### src/rtl/tug_scorer.sv
// Round scorer and LED driver for the tug-of-war datapath.
// Tracks the rope position, decides normal and speed rounds, and renders
// the LED bar for whatever display code the master controller selects.
module tug_scorer #(
    parameter int NPOS         = 9,
    parameter int POS_W        = 4,
    parameter int SPEED_TARGET = 10,
    parameter int SPD_W        = 5
) (
    input  logic             clk,
    input  logic             rst,
    input  logic             pbl,
    input  logic             pbr,
    input  logic             clear,
    input  logic             leds_on,
    input  logic             fake,
    input  logic             speed_round,
    input  logic [2:0]       led_control,
    output logic             winrnd,
    output logic             winspeed,
    output logic             match_over,
    output logic [POS_W-1:0] position,
    output logic [NPOS-1:0]  leds
);

    localparam int                CTR     = (NPOS - 1) / 2;
    localparam logic [POS_W-1:0]  CTR_POS = POS_W'(CTR);
    localparam logic [POS_W-1:0]  MAX_POS = POS_W'(NPOS - 1);
    localparam logic [SPD_W-1:0]  TARGET  = SPD_W'(SPEED_TARGET);
    localparam logic [SPD_W-1:0]  ONE_SPD = SPD_W'(1);
    localparam logic signed [POS_W+1:0] MAX_SUM = (POS_W+2)'(NPOS - 1);
    localparam logic signed [POS_W+1:0] STEP_UP = (POS_W+2)'(1);
    localparam logic signed [POS_W+1:0] STEP_DN = -(POS_W+2)'(1);

    logic [POS_W-1:0] position_q, position_d;
    logic             winrnd_q, winrnd_d;
    logic             winspeed_q, winspeed_d;
    logic             speed_winner_q, speed_winner_d;
    logic [SPD_W-1:0] cntl_q, cntl_d;
    logic [SPD_W-1:0] cntr_q, cntr_d;
    logic [NPOS-1:0]  leds_q, leds_d;

    logic                    normal_active;
    logic                    fair;
    logic                    inc_l, inc_r;
    logic                    hit_l, hit_r;
    logic signed [POS_W+1:0] norm_step;
    logic signed [POS_W+1:0] spd_step;
    logic signed [POS_W+1:0] pos_sum;

    assign match_over = (position_q == '0) || (position_q == MAX_POS);
    assign position   = position_q;
    assign winrnd     = winrnd_q;
    assign winspeed   = winspeed_q;
    assign leds       = leds_q;

    // Normal round: judge the first press of the round and latch the decision
    always_comb begin
        normal_active = !clear && !winrnd_q;
        fair          = leds_on && !fake;
        norm_step     = '0;
        if (normal_active && pbl && !pbr) begin
            norm_step = fair ? STEP_UP : STEP_DN;
        end else if (normal_active && pbr && !pbl) begin
            norm_step = fair ? STEP_DN : STEP_UP;
        end
        winrnd_d = winrnd_q;
        if (clear) begin
            winrnd_d = 1'b0;
        end else if (normal_active && (pbl || pbr)) begin
            winrnd_d = 1'b1;
        end
    end

    // Speed round: count presses per side and declare the first to reach target
    always_comb begin
        cntl_d         = cntl_q;
        cntr_d         = cntr_q;
        winspeed_d     = winspeed_q;
        speed_winner_d = speed_winner_q;
        spd_step       = '0;
        inc_l          = 1'b0;
        inc_r          = 1'b0;
        hit_l          = 1'b0;
        hit_r          = 1'b0;
        if (!speed_round) begin
            cntl_d     = '0;
            cntr_d     = '0;
            winspeed_d = 1'b0;
        end else if (!winspeed_q) begin
            inc_l = pbl && (cntl_q != TARGET);
            inc_r = pbr && (cntr_q != TARGET);
            hit_l = inc_l && (cntl_q == TARGET - ONE_SPD);
            hit_r = inc_r && (cntr_q == TARGET - ONE_SPD);
            if (inc_l) begin
                cntl_d = cntl_q + ONE_SPD;
            end
            if (inc_r) begin
                cntr_d = cntr_q + ONE_SPD;
            end
            if (hit_l || hit_r) begin
                winspeed_d = 1'b1;
            end
            if (hit_l && !hit_r) begin
                speed_winner_d = 1'b1;
                spd_step       = STEP_UP;
            end else if (hit_r && !hit_l) begin
                speed_winner_d = 1'b0;
                spd_step       = STEP_DN;
            end
        end
    end

    // Rope position: restart to centre, or apply both step sources with saturation
    always_comb begin
        pos_sum    = $signed({2'b00, position_q}) + norm_step + spd_step;
        position_d = position_q;
        if (clear && (led_control == 3'b010) && match_over) begin
            position_d = CTR_POS;
        end else if (!match_over) begin
            if (pos_sum[POS_W+1]) begin
                position_d = '0;
            end else if (pos_sum > MAX_SUM) begin
                position_d = MAX_POS;
            end else begin
                position_d = pos_sum[POS_W-1:0];
            end
        end
    end

    // LED bar decode from the display code and the current scoring state
    always_comb begin
        leds_d = '0;
        if (leds_on) begin
            case (led_control)
                3'b001:  leds_d[CTR] = 1'b1;
                3'b010:  leds_d = '1;
                3'b011:  leds_d[position_q] = 1'b1;
                3'b100:  leds_d[MAX_POS - position_q] = 1'b1;
                3'b110: begin
                    for (int i = 0; i < NPOS; i++) begin
                        leds_d[i] = (i == CTR) || (speed_winner_q ? (i > CTR) : (i < CTR));
                    end
                end
                default: leds_d = '0;
            endcase
        end
    end

    // State registers with asynchronous reset back to the idle match state
    always_ff @(posedge clk or posedge rst) begin
        if (rst) begin
            position_q     <= CTR_POS;
            winrnd_q       <= 1'b0;
            winspeed_q     <= 1'b0;
            speed_winner_q <= 1'b0;
            cntl_q         <= '0;
            cntr_q         <= '0;
            leds_q         <= '0;
        end else begin
            position_q     <= position_d;
            winrnd_q       <= winrnd_d;
            winspeed_q     <= winspeed_d;
            speed_winner_q <= speed_winner_d;
            cntl_q         <= cntl_d;
            cntr_q         <= cntr_d;
            leds_q         <= leds_d;
        end
    end

endmodule
### config.mk
export PLATFORM = asap7
export DESIGN_NAME = tug_scorer
export DESIGN_NICKNAME = d
export VERILOG_FILES = /design/src/rtl/tug_scorer.sv
export SDC_FILE = /design/constraint.sdc
export NUM_CORES = 1
export LEC_CHECK = 0
export ABC_AREA = 0
export BUFFER_PORTS_ARGS = -buffer_cell BUFx2_ASAP7_75t_R
export CELL_PAD_IN_SITES_DETAIL_PLACEMENT = 2
export CELL_PAD_IN_SITES_GLOBAL_PLACEMENT = 2
export CORE_AREA = 1 1 8.9 9.1
export CORNER = TC
export DETAILED_ROUTE_END_ITERATION = 8
export DIE_AREA = 0 0 9.9 10.1
export PLACE_DENSITY = 0.95
export SKIP_CTS_REPAIR_TIMING = 1
export SLEW_MARGIN = 0
export SYNTH_ARGS = -nofsm -noshare
export SYNTH_HDL_FRONTEND = slang
export SYNTH_SLANG_ARGS = --single-unit
### constraint.sdc
# times in ps, capacitances in fF
create_clock -name clk -period 710 [get_ports clk]
set_clock_uncertainty 5 [all_clocks]
set_input_delay 35.5 -clock clk [delete_from_list [all_inputs] [get_ports clk]]
set_output_delay 35.5 -clock clk [all_outputs]
set_load 1 [all_outputs]
==> results of run 1 <==
area by class of cell:
| class | instances | share of cell area |
|---|---|---|
| sequential | 26 | 0.335 |
| inverter | 40 | 0.0659 |
| multi-input combinational | 115 | 0.428 |
| tie | 26 | 0.0386 |
| timing repair buffer | 27 | 0.0674 |
| clock buffer | 3 | 0.00743 |
| tap | 58 | 0.0575 |
critical path: stages (launching register included):
cell and delay [ps]:
DFFASRHQNx1 76, INVx1 16, AND3x1 31, AND4x1 49, AND3x2 41, INVx2 16
FAx1 86, FAx1 42, XNOR2x2 43, XNOR2x2 34, OA211x2 28, AO21x1 19
cells by family after synthesis:
logic type | after synthesis
AND/OR/NAND/NOR | 61
buffers and inverters | 45
AO/OA/AOI/OAI | 39
flip-flops | 26
XOR/XNOR | 9
adder cells (fa/ha/maj) | 6
other | 1
worst max path at each step:
| stage | cells after the start | endpoint |
|---|---|---|
| after floorplan | 11 | position[2] |
| after global placement | 11 | position[2] |
| after detailed placement | 11 | position[2] |
| after CTS | 11 | position[2] |
| after global routing | 11 | position[2] |
| final | 11 | position[2] |
routing by layer:
| metal | global-route usage | vias to the layer above | part of all wire |
|---|---|---|---|
| M4 | 0.0114 | 14 | 0.064 |
| M3 | 0.147 | 82 | 0.55 |
| M1 | - | 685 | - |
| M2 | 0.141 | 1016 | 0.36 |
| M6 | 0 | 0 | 0 |
| M5 | 0.0173 | 0 | 0.022 |
| M7 | 0 | - | 0 |
metrics by stage:
step           setup slack (ps)  utilization  instance area (um2)  hold slack (ps)
3_5_place_dp                216        0.477                 29.2             64.5
2_1_floorplan               246            -                 25.9             37.9
3_3_place_gp                231        0.477                 29.2             63.8
5_1_grt                     191        0.480                 29.4             2.83
4_1_cts                     206        0.480                 29.4             4.09
6_report                    208        0.480                 29.4             3.99
registers in the layout (all words and copies together), names as in the netlist:
register,flops
winrnd,1
winspeed,1
cntl_q,5
position,4
speed_winner_q,1
leds,9
cntr_q,5
cells in the final DEF, fill, tap and decap left out, drive strengths merged:
cell and n:
AND3 13, AOI211 2, NOR2 4, FA 5, OR3 7, BUF 30
AOI22 1, OR5 4, AO22 1, OA211 6, OR4 2, XOR2 4
AO21 9, MAJ 1, OR2 2, TIEHI 26, AO221 1, OAI22 1
DFFASRHQN 26, NAND2 4, AND4 8, INV 40, AND5 2, OA21 15
XNOR2 5, AND2 15, OAI21 3
where the power goes:
part	internal [W]	switching [W]	total (W)	leakage, nW
clock	0.00000445	0.0000124	0.0000168	0.205
combinational	0.00000991	0.0000122	0.0000222	17.6
sequential	0.0000290	0.00000270	0.0000317	3.91
total	0.0000434	0.0000273	0.0000708	21.7
==> results.sh, run 1 <==
export IMPL_outcome="complete, no violations"
export IMPL_cts_buffers=3
export IMPL_ys_seq_area_frac=0.397
export IMPL_io_pins=27
export IMPL_yosys_area_top_type="DFFASRHQNx1"
export IMPL_drive_gt1_frac=0.376
export IMPL_n_antenna_cell=0
export IMPL_syn_area_um2=24.8
export IMPL_ant_nets=0
export IMPL_final_max_slew_violation_count=0
export IMPL_synth_compound_area_frac=0.173
export IMPL_dp_cells=292
export IMPL_max_freq_mhz=1990
export IMPL_p_leak_nw=21.7
export IMPL_max_slew_worst_pin_slew_ps=101
export IMPL_synth_area_leaders="DFFASRHQNx1 (40%), OA21x2 (6.2%), AND2x2 (5.3%)"
export IMPL_fill_cells=405
export IMPL_finalCriticalPeriod_ps=502
export IMPL_r2r_end="position[2]"
export IMPL_fin_crit_sh=0.707
export IMPL_rsz0062_at_grt="no"
export IMPL_first_global_vias=1779
export IMPL_timing_rr_start="cntr_q[3]"
export IMPL_multiInputGateArea_um2=12.6
export IMPL_syn_to_final_growth_pct=18.5
export IMPL_p_per_area_nw_per_um2=2400
export IMPL_h_tree_depth=1
export IMPL_vias_per_cell=6.09
export IMPL_cts_sinks=26
export IMPL_die_area_um2=100
export IMPL_drc_errors=0
export IMPL_synth_seq_cells=26
export IMPL_cp_max_fo=4
export IMPL_instances_no_fill=295
export IMPL_synth_cells=187
export IMPL_insertion_delay_ps=50
export IMPL_power_w=0.0000708
export IMPL_postSynth_asyncResetShare=1.00
export IMPL_synthTopCellsByCount="INVx1 (28), DFFASRHQNx1 (26), AND2x2 (15), OA21x2 (15), AND3x1 (12)"
export IMPL_yosys_warnings=1
export IMPL_nets=255
export IMPL_clk_root_buffer_cell="BUFx2"
export IMPL_drtIter0Drc=18
export IMPL_gp_congestion=0.511
export IMPL_tritoncts="built"
export IMPL_regArea_um2=9.86
export IMPL_yosysMostFrequentCell="INVx1"
export IMPL_r2r_cells=11
export IMPL_cp_end_kind="flop"
export IMPL_grt_overflow_total=0
export IMPL_slew_headroom=0.685
export IMPL_clockBufferDepth=2
export IMPL_fp_dieW_um=9.90
export IMPL_core_um2=61.3
export IMPL_hpwl_um=413
export IMPL_synth_comb_area_leader="simple AND/OR/NAND/NOR gates"
export IMPL_vias=1797
export IMPL_io_buffers=26
export IMPL_synth_simple_area_share=0.229
export IMPL_maxCapViolations=0
export IMPL_m4_length_um=32
export IMPL_synth_xor_area_share=0.0599
export IMPL_post_drt_wl_per_cell_um=1.70
export IMPL_clk_pin_slew_ps=42
export IMPL_start_kind="flop"
export IMPL_critPathLaunch="cntr_q[3]"
export IMPL_synth_fa_ha_area_frac=0.0464
export IMPL_grt_max_degree=27
export IMPL_yosysUniqueCellTypes=34
export IMPL_synth_top_area_share=0.397
export IMPL_worstPathRequired_ps=740
export IMPL_synth_main_ff_cell="DFFASRHQNx1"
export IMPL_hold_viol=0
export IMPL_min_path_type="in -> async"
export IMPL_arrival_ps=532
export IMPL_firstDrtPassIters=3
export IMPL_ir_drop_mv=0.704
export IMPL_syn_area_per_cell_um2=0.133
export IMPL_setup_viol=0
export IMPL_reg2reg_setup_slack_ps=208
export IMPL_start_util=0.405
export IMPL_rows=29
export IMPL_grt_usage=0.0655
export IMPL_crit_type="reg -> reg"
export IMPL_wl_um=502
export IMPL_wirelength_m2_um=181
export IMPL_setup_tns_ps=0
export IMPL_chipHeight_um=10.1
export IMPL_grt_pass1_wl_um=842
export IMPL_wl_m3_um=277
(Power assumes the default switching activity.)
==> run 2: changes to the inputs <==
CORE_AREA = 1 1 9.2 9.4   (was 1 1 8.9 9.1)
DIE_AREA = 0 0 10.2 10.4   (was 0 0 9.9 10.1)
PLACE_DENSITY = 0.91   (was 0.95)
clock period = 483 ps   (was 710 ps; I/O delays follow)
==> run 2 against run 1 <==
Net effect:
- setup slack worse by 200 ps
- via count up 1.6%
- non-clock buffer count up 9
- cell count up 4.1%
==> results.sh, run 2 (synthesized netlist as in run 1, its figures left out) <==
export IMPL_start_kind="flop"
export IMPL_clockBufferDepth=2
export IMPL_layout_common_cells="BUFx2 (33), INVx1 (28), DFFASRHQNx1 (26), TIEHIx1 (26)"
export IMPL_nets=264
export IMPL_post_drt_wl_per_cell_um=1.69
export IMPL_first_global_vias=1833
export IMPL_grt_max_degree=27
export IMPL_dp_cells=296
export IMPL_p_leak_nw=23.2
export IMPL_worstPathRequired_ps=515
export IMPL_clk_root_buffer_cell="BUFx2"
export IMPL_crit_chain="INVx2, OR3x1, OR4x2, AND3x2, FAx1, NOR2x1, FAx1, XNOR2x2, XNOR2x2, OA211x2, AO21x1"
export IMPL_largest_reg_flops=9
export IMPL_clk_pin_slew_ps=45
export IMPL_crit_type="reg -> reg"
export IMPL_fp_dieW_um=10.2
export IMPL_rows=30
export IMPL_grt_overflow_total=0
export IMPL_cts_sinks=26
export IMPL_fin_crit_sh=0.981
export IMPL_core_um2=66.0
export IMPL_slowest_stage="DFFASRHQNx1"
export IMPL_drc_errors=0
export IMPL_ant_nets=0
export IMPL_final_max_slew_violation_count=0
export IMPL_max_slew_worst_pin_slew_ps=85.7
export IMPL_hpwl_um=407
export IMPL_finalCriticalPeriod_ps=474
export IMPL_setup_viol=0
export IMPL_outcome="complete, no violations"
export IMPL_hold_viol=0
export IMPL_syn_to_final_growth_pct=22.4
export IMPL_io_buffers=26
export IMPL_h_tree_depth=1
export IMPL_max_stage_delay_ps=78
export IMPL_vias=1826
export IMPL_setup_tns_ps=0
export IMPL_setup_slack_ps=9.13
export IMPL_n_antenna_cell=0
export IMPL_arrival_ps=506
export IMPL_io_pins=27
export IMPL_firstDrtPassIters=3
export IMPL_ir_drop_mv=0.914
export IMPL_drive_gt1_frac=0.401
export IMPL_reg2reg_setup_slack_ps=9
export IMPL_cp_max_fo=5
export IMPL_grt_pass1_wl_um=849
export IMPL_final_common_cell="BUFx2"
export IMPL_vias_per_cell=5.95
export IMPL_slew_headroom=0.732
export IMPL_grt_usage=0.0629
export IMPL_place_ws_ps=-6.10
export IMPL_insertion_delay_ps=52
export IMPL_min_path_type="in -> async"
export IMPL_start_util=0.376
export IMPL_max_freq_mhz=2110
export IMPL_placed_area_um2=29.5
export IMPL_p_per_area_nw_per_um2=3730
export IMPL_cts_buffers=3
export IMPL_gp_congestion=0.518
export IMPL_wl_um=519
export IMPL_cp_end_kind="flop"
export IMPL_fin_area_um2=30.4
export IMPL_instances_no_fill=307
export IMPL_drtIter0Drc=27
export IMPL_maxCapViolations=0
export IMPL_chipHeight_um=10.4
export IMPL_die_area_um2=106
export IMPL_holdWs_ps=7.35
export IMPL_tritoncts="built"
==> run 2: changes by cell type in the layout (fill, tap and decap cells not counted), sizes merged <==
cell | before | now
BUF | 30 | 40
==> run 2: path summary, 6_finish.rpt <==
path	start	cells after the start	end
max	cntl_q[4]	11	position[2]
min	rst	4	leds[1]
max reg2reg	cntl_q[4]	11	position[2]
min reg2reg	speed_winner_q	1	speed_winner_q
max in group asynchronous	rst	4	position[2]
min in group clk	speed_round	3	cntr_q[2]
==> run 2: final cells by class <==
cell class | instances | area [um2]
repair buffers | 36 | 2.71
well taps | 60 | 1.75
clock buffers | 4 | 0.394
tie cells | 26 | 1.14
fillers | 448 | 35.6
multi-input cells | 115 | 12.6
inverters | 40 | 1.94
flip-flops and latches | 26 | 9.86
==> run 2: per-layer routing <==
layer | GRT usage | wire length, um
M2 | 0.132 | 195
M3 | 0.136 | 273
M4 | 0.0142 | 31
M5 | 0.0227 | 19
M6 | 0 | 0
M7 | 0 | 0
==> run 2: report_power, final <==
group	internal, W	switching [W]	leakage (nW)
Combinational	0.0000153	0.0000182	18.8
Sequential	0.0000427	0.00000404	3.91
Clock	0.0000134	0.0000198	0.443
==> run 2: metrics by stage <==
step	utilization	total power [W]
after floorplan	-	0.0000744
after global placement	0.446	0.0000805
after detailed placement	0.446	0.0000810
after CTS	0.452	0.000113
after global routing	0.460	0.000118
final	0.460	0.000114
==> run 2: worst max-delay path, delay by kind of cell (launching register included) <==
family / cells / cell delay (ps)
simple gates: 4 / 150
buf+inv: 1 / 10
flops: 1 / 78
fa+ha+maj: 2 / 93
compound gates: 2 / 48
xor+xnor: 2 / 74
==> run 3: changes to the inputs <==
CORE_AREA = 1 1 9.1 9.3   (was 1 1 9.2 9.4)
CTS_BUF_LIST = BUFx4_ASAP7_75t_R BUFx8_ASAP7_75t_R   (was unset)
DIE_AREA = 0 0 10.1 10.3   (was 0 0 10.2 10.4)
PLACE_DENSITY = 0.93   (was 0.91)
==> run 3 against run 2 <==
Net effect:
- sequential cell count stayed put
- setup slack improved by 11 ps
- largest power group unchanged
- total power up 3.9%
- utilization grew 0.62 points
- die area is 1.9% lower
- count of clock-buffer cells in the layout did not move
- sequential power barely moved
- cell count shrank 0.33%
==> results.sh, run 3 (synthesized netlist as in run 1, its figures left out) <==
export IMPL_drtIter0Drc=40
export IMPL_grt_overflow_total=0
export IMPL_cp_end_kind="flop"
export IMPL_crit_chain="INVx1, AND3x1, AND4x1, AND3x2, INVx2, FAx1, BUFx3, FAx1, XNOR2x2, XNOR2x2, OA211x2, AO21x1"
export IMPL_setup_tns_ps=0
export IMPL_h_tree_depth=1
export IMPL_layout_common_cells="BUFx2 (30), INVx1 (28), DFFASRHQNx1 (26), TIEHIx1 (26)"
export IMPL_grt_max_degree=27
export IMPL_setup_slack_ps=19.8
export IMPL_grt_pass1_wl_um=833
export IMPL_maxCapViolations=0
export IMPL_cts_buffers=3
export IMPL_setup_viol=0
export IMPL_max_slew_worst_pin_slew_ps=80.7
export IMPL_insertion_delay_ps=54
export IMPL_final_max_slew_violation_count=0
export IMPL_gp_congestion=0.512
export IMPL_grt_usage=0.0602
export IMPL_crit_type="reg -> reg"
export IMPL_worstPathRequired_ps=517
export IMPL_finalCriticalPeriod_ps=463
export IMPL_clk_root_buffer_cell="BUFx4"
export IMPL_slowest_stage="DFFASRHQNx1"
export IMPL_clk_pin_slew_ps=27
export IMPL_core_um2=65.2
export IMPL_io_pins=27
export IMPL_die_area_um2=104
export IMPL_rows=30
export IMPL_clockBufferDepth=2
export IMPL_outcome="complete, no violations"
export IMPL_cp_top_family="simple AND/OR/NAND/NOR gates"
export IMPL_fin_crit_sh=0.959
export IMPL_vias_per_cell=5.95
export IMPL_max_freq_mhz=2160
export IMPL_arrival_ps=497
export IMPL_ant_nets=0
export IMPL_chipHeight_um=10.3
export IMPL_hpwl_um=394
export IMPL_path_buf_inv=3
export IMPL_cts_sinks=26
export IMPL_start_kind="flop"
export IMPL_tritoncts="built"
export IMPL_wl_um=495
export IMPL_hold_viol=0
export IMPL_ir_drop_mv=1.24
export IMPL_nets=263
export IMPL_place_ws_ps=-2.06
export IMPL_largest_reg_flops=9
export IMPL_drive_gt1_frac=0.398
export IMPL_fp_dieW_um=10.1
export IMPL_max_stage_delay_ps=71
export IMPL_power_w=0.000118
export IMPL_cp_max_fo=4
export IMPL_n_antenna_cell=0
export IMPL_p_per_area_nw_per_um2=3880
export IMPL_p_leak_nw=23.1
export IMPL_io_buffers=26
export IMPL_vias=1820
export IMPL_first_global_vias=1847
export IMPL_firstDrtPassIters=3
export IMPL_final_common_cell="BUFx2"
export IMPL_syn_to_final_growth_pct=22.4
export IMPL_rsz0062_at_grt="no"
export IMPL_min_path_type="in -> async"
export IMPL_start_util=0.381
export IMPL_slew_headroom=0.748
export IMPL_drc_errors=0
export IMPL_post_drt_wl_per_cell_um=1.62
run 3: changes by cell type in the layout (fill, tap and decap cells not counted), sizes merged:
cell	change
BUF	-1
run 3: worst reg2reg max path: cells and delay by family (launching register included):
family          cells  stage delay, ps
compound gates      2              47
xor+xnor            2              75
flops               1              71
buf+inv             3              58
fa+ha+maj           2              88
simple gates        3             105
run 3: final timing paths:
check	start	end	slack (ps)	depth (start not counted)
worst min-delay path	rst	leds[1]	8	4
worst min register to register	speed_winner_q	speed_winner_q	63	1
worst max register to register	cntr_q[3]	position[2]	20	12
min in group clk	clear	winrnd	10	4
worst max-delay path	cntr_q[3]	position[2]	20	12
max in group asynchronous	rst	position[2]	416	4
run 3: cell type report:
type / instances / area [um2]
fillers: 447 / 34.8
multi-input cells: 115 / 12.6
flip-flops and latches: 26 / 9.86
repair buffers: 35 / 2.62
inverters: 40 / 1.94
well taps: 60 / 1.75
tie cells: 26 / 1.14
clock buffers: 4 / 0.481
run 3: where the power goes:
| part | leakage, nW | internal, W | switching [W] |
|---|---|---|---|
| logic | 18.6 | 0.0000153 | 0.0000183 |
| registers | 3.91 | 0.0000429 | 0.00000406 |
| clock network | 0.597 | 0.0000183 | 0.0000191 |
run 3: per-stage QoR:
| step | hold slack [ps] | instances | util | instance area, um2 |
|---|---|---|---|---|
| floorplan | 26.6 | 212 | - | 25.9 |
| global placement | 55.7 | 296 | 0.452 | 29.5 |
| detailed placement | 55.5 | 296 | 0.452 | 29.5 |
| CTS | -6.98 | 300 | 0.459 | 29.9 |
| global route | 10.5 | 306 | 0.466 | 30.4 |
| finish | 8.20 | 306 | 0.466 | 30.4 |
run 3: per-layer routing:
metal	up-vias	wire, um	global-route usage
M4	18	34	0.0115
M2	1031	186	0.132
M5	0	20	0.0215
M7	-	0	0
M6	0	0	0
M1	703	-	-
M3	68	254	0.126
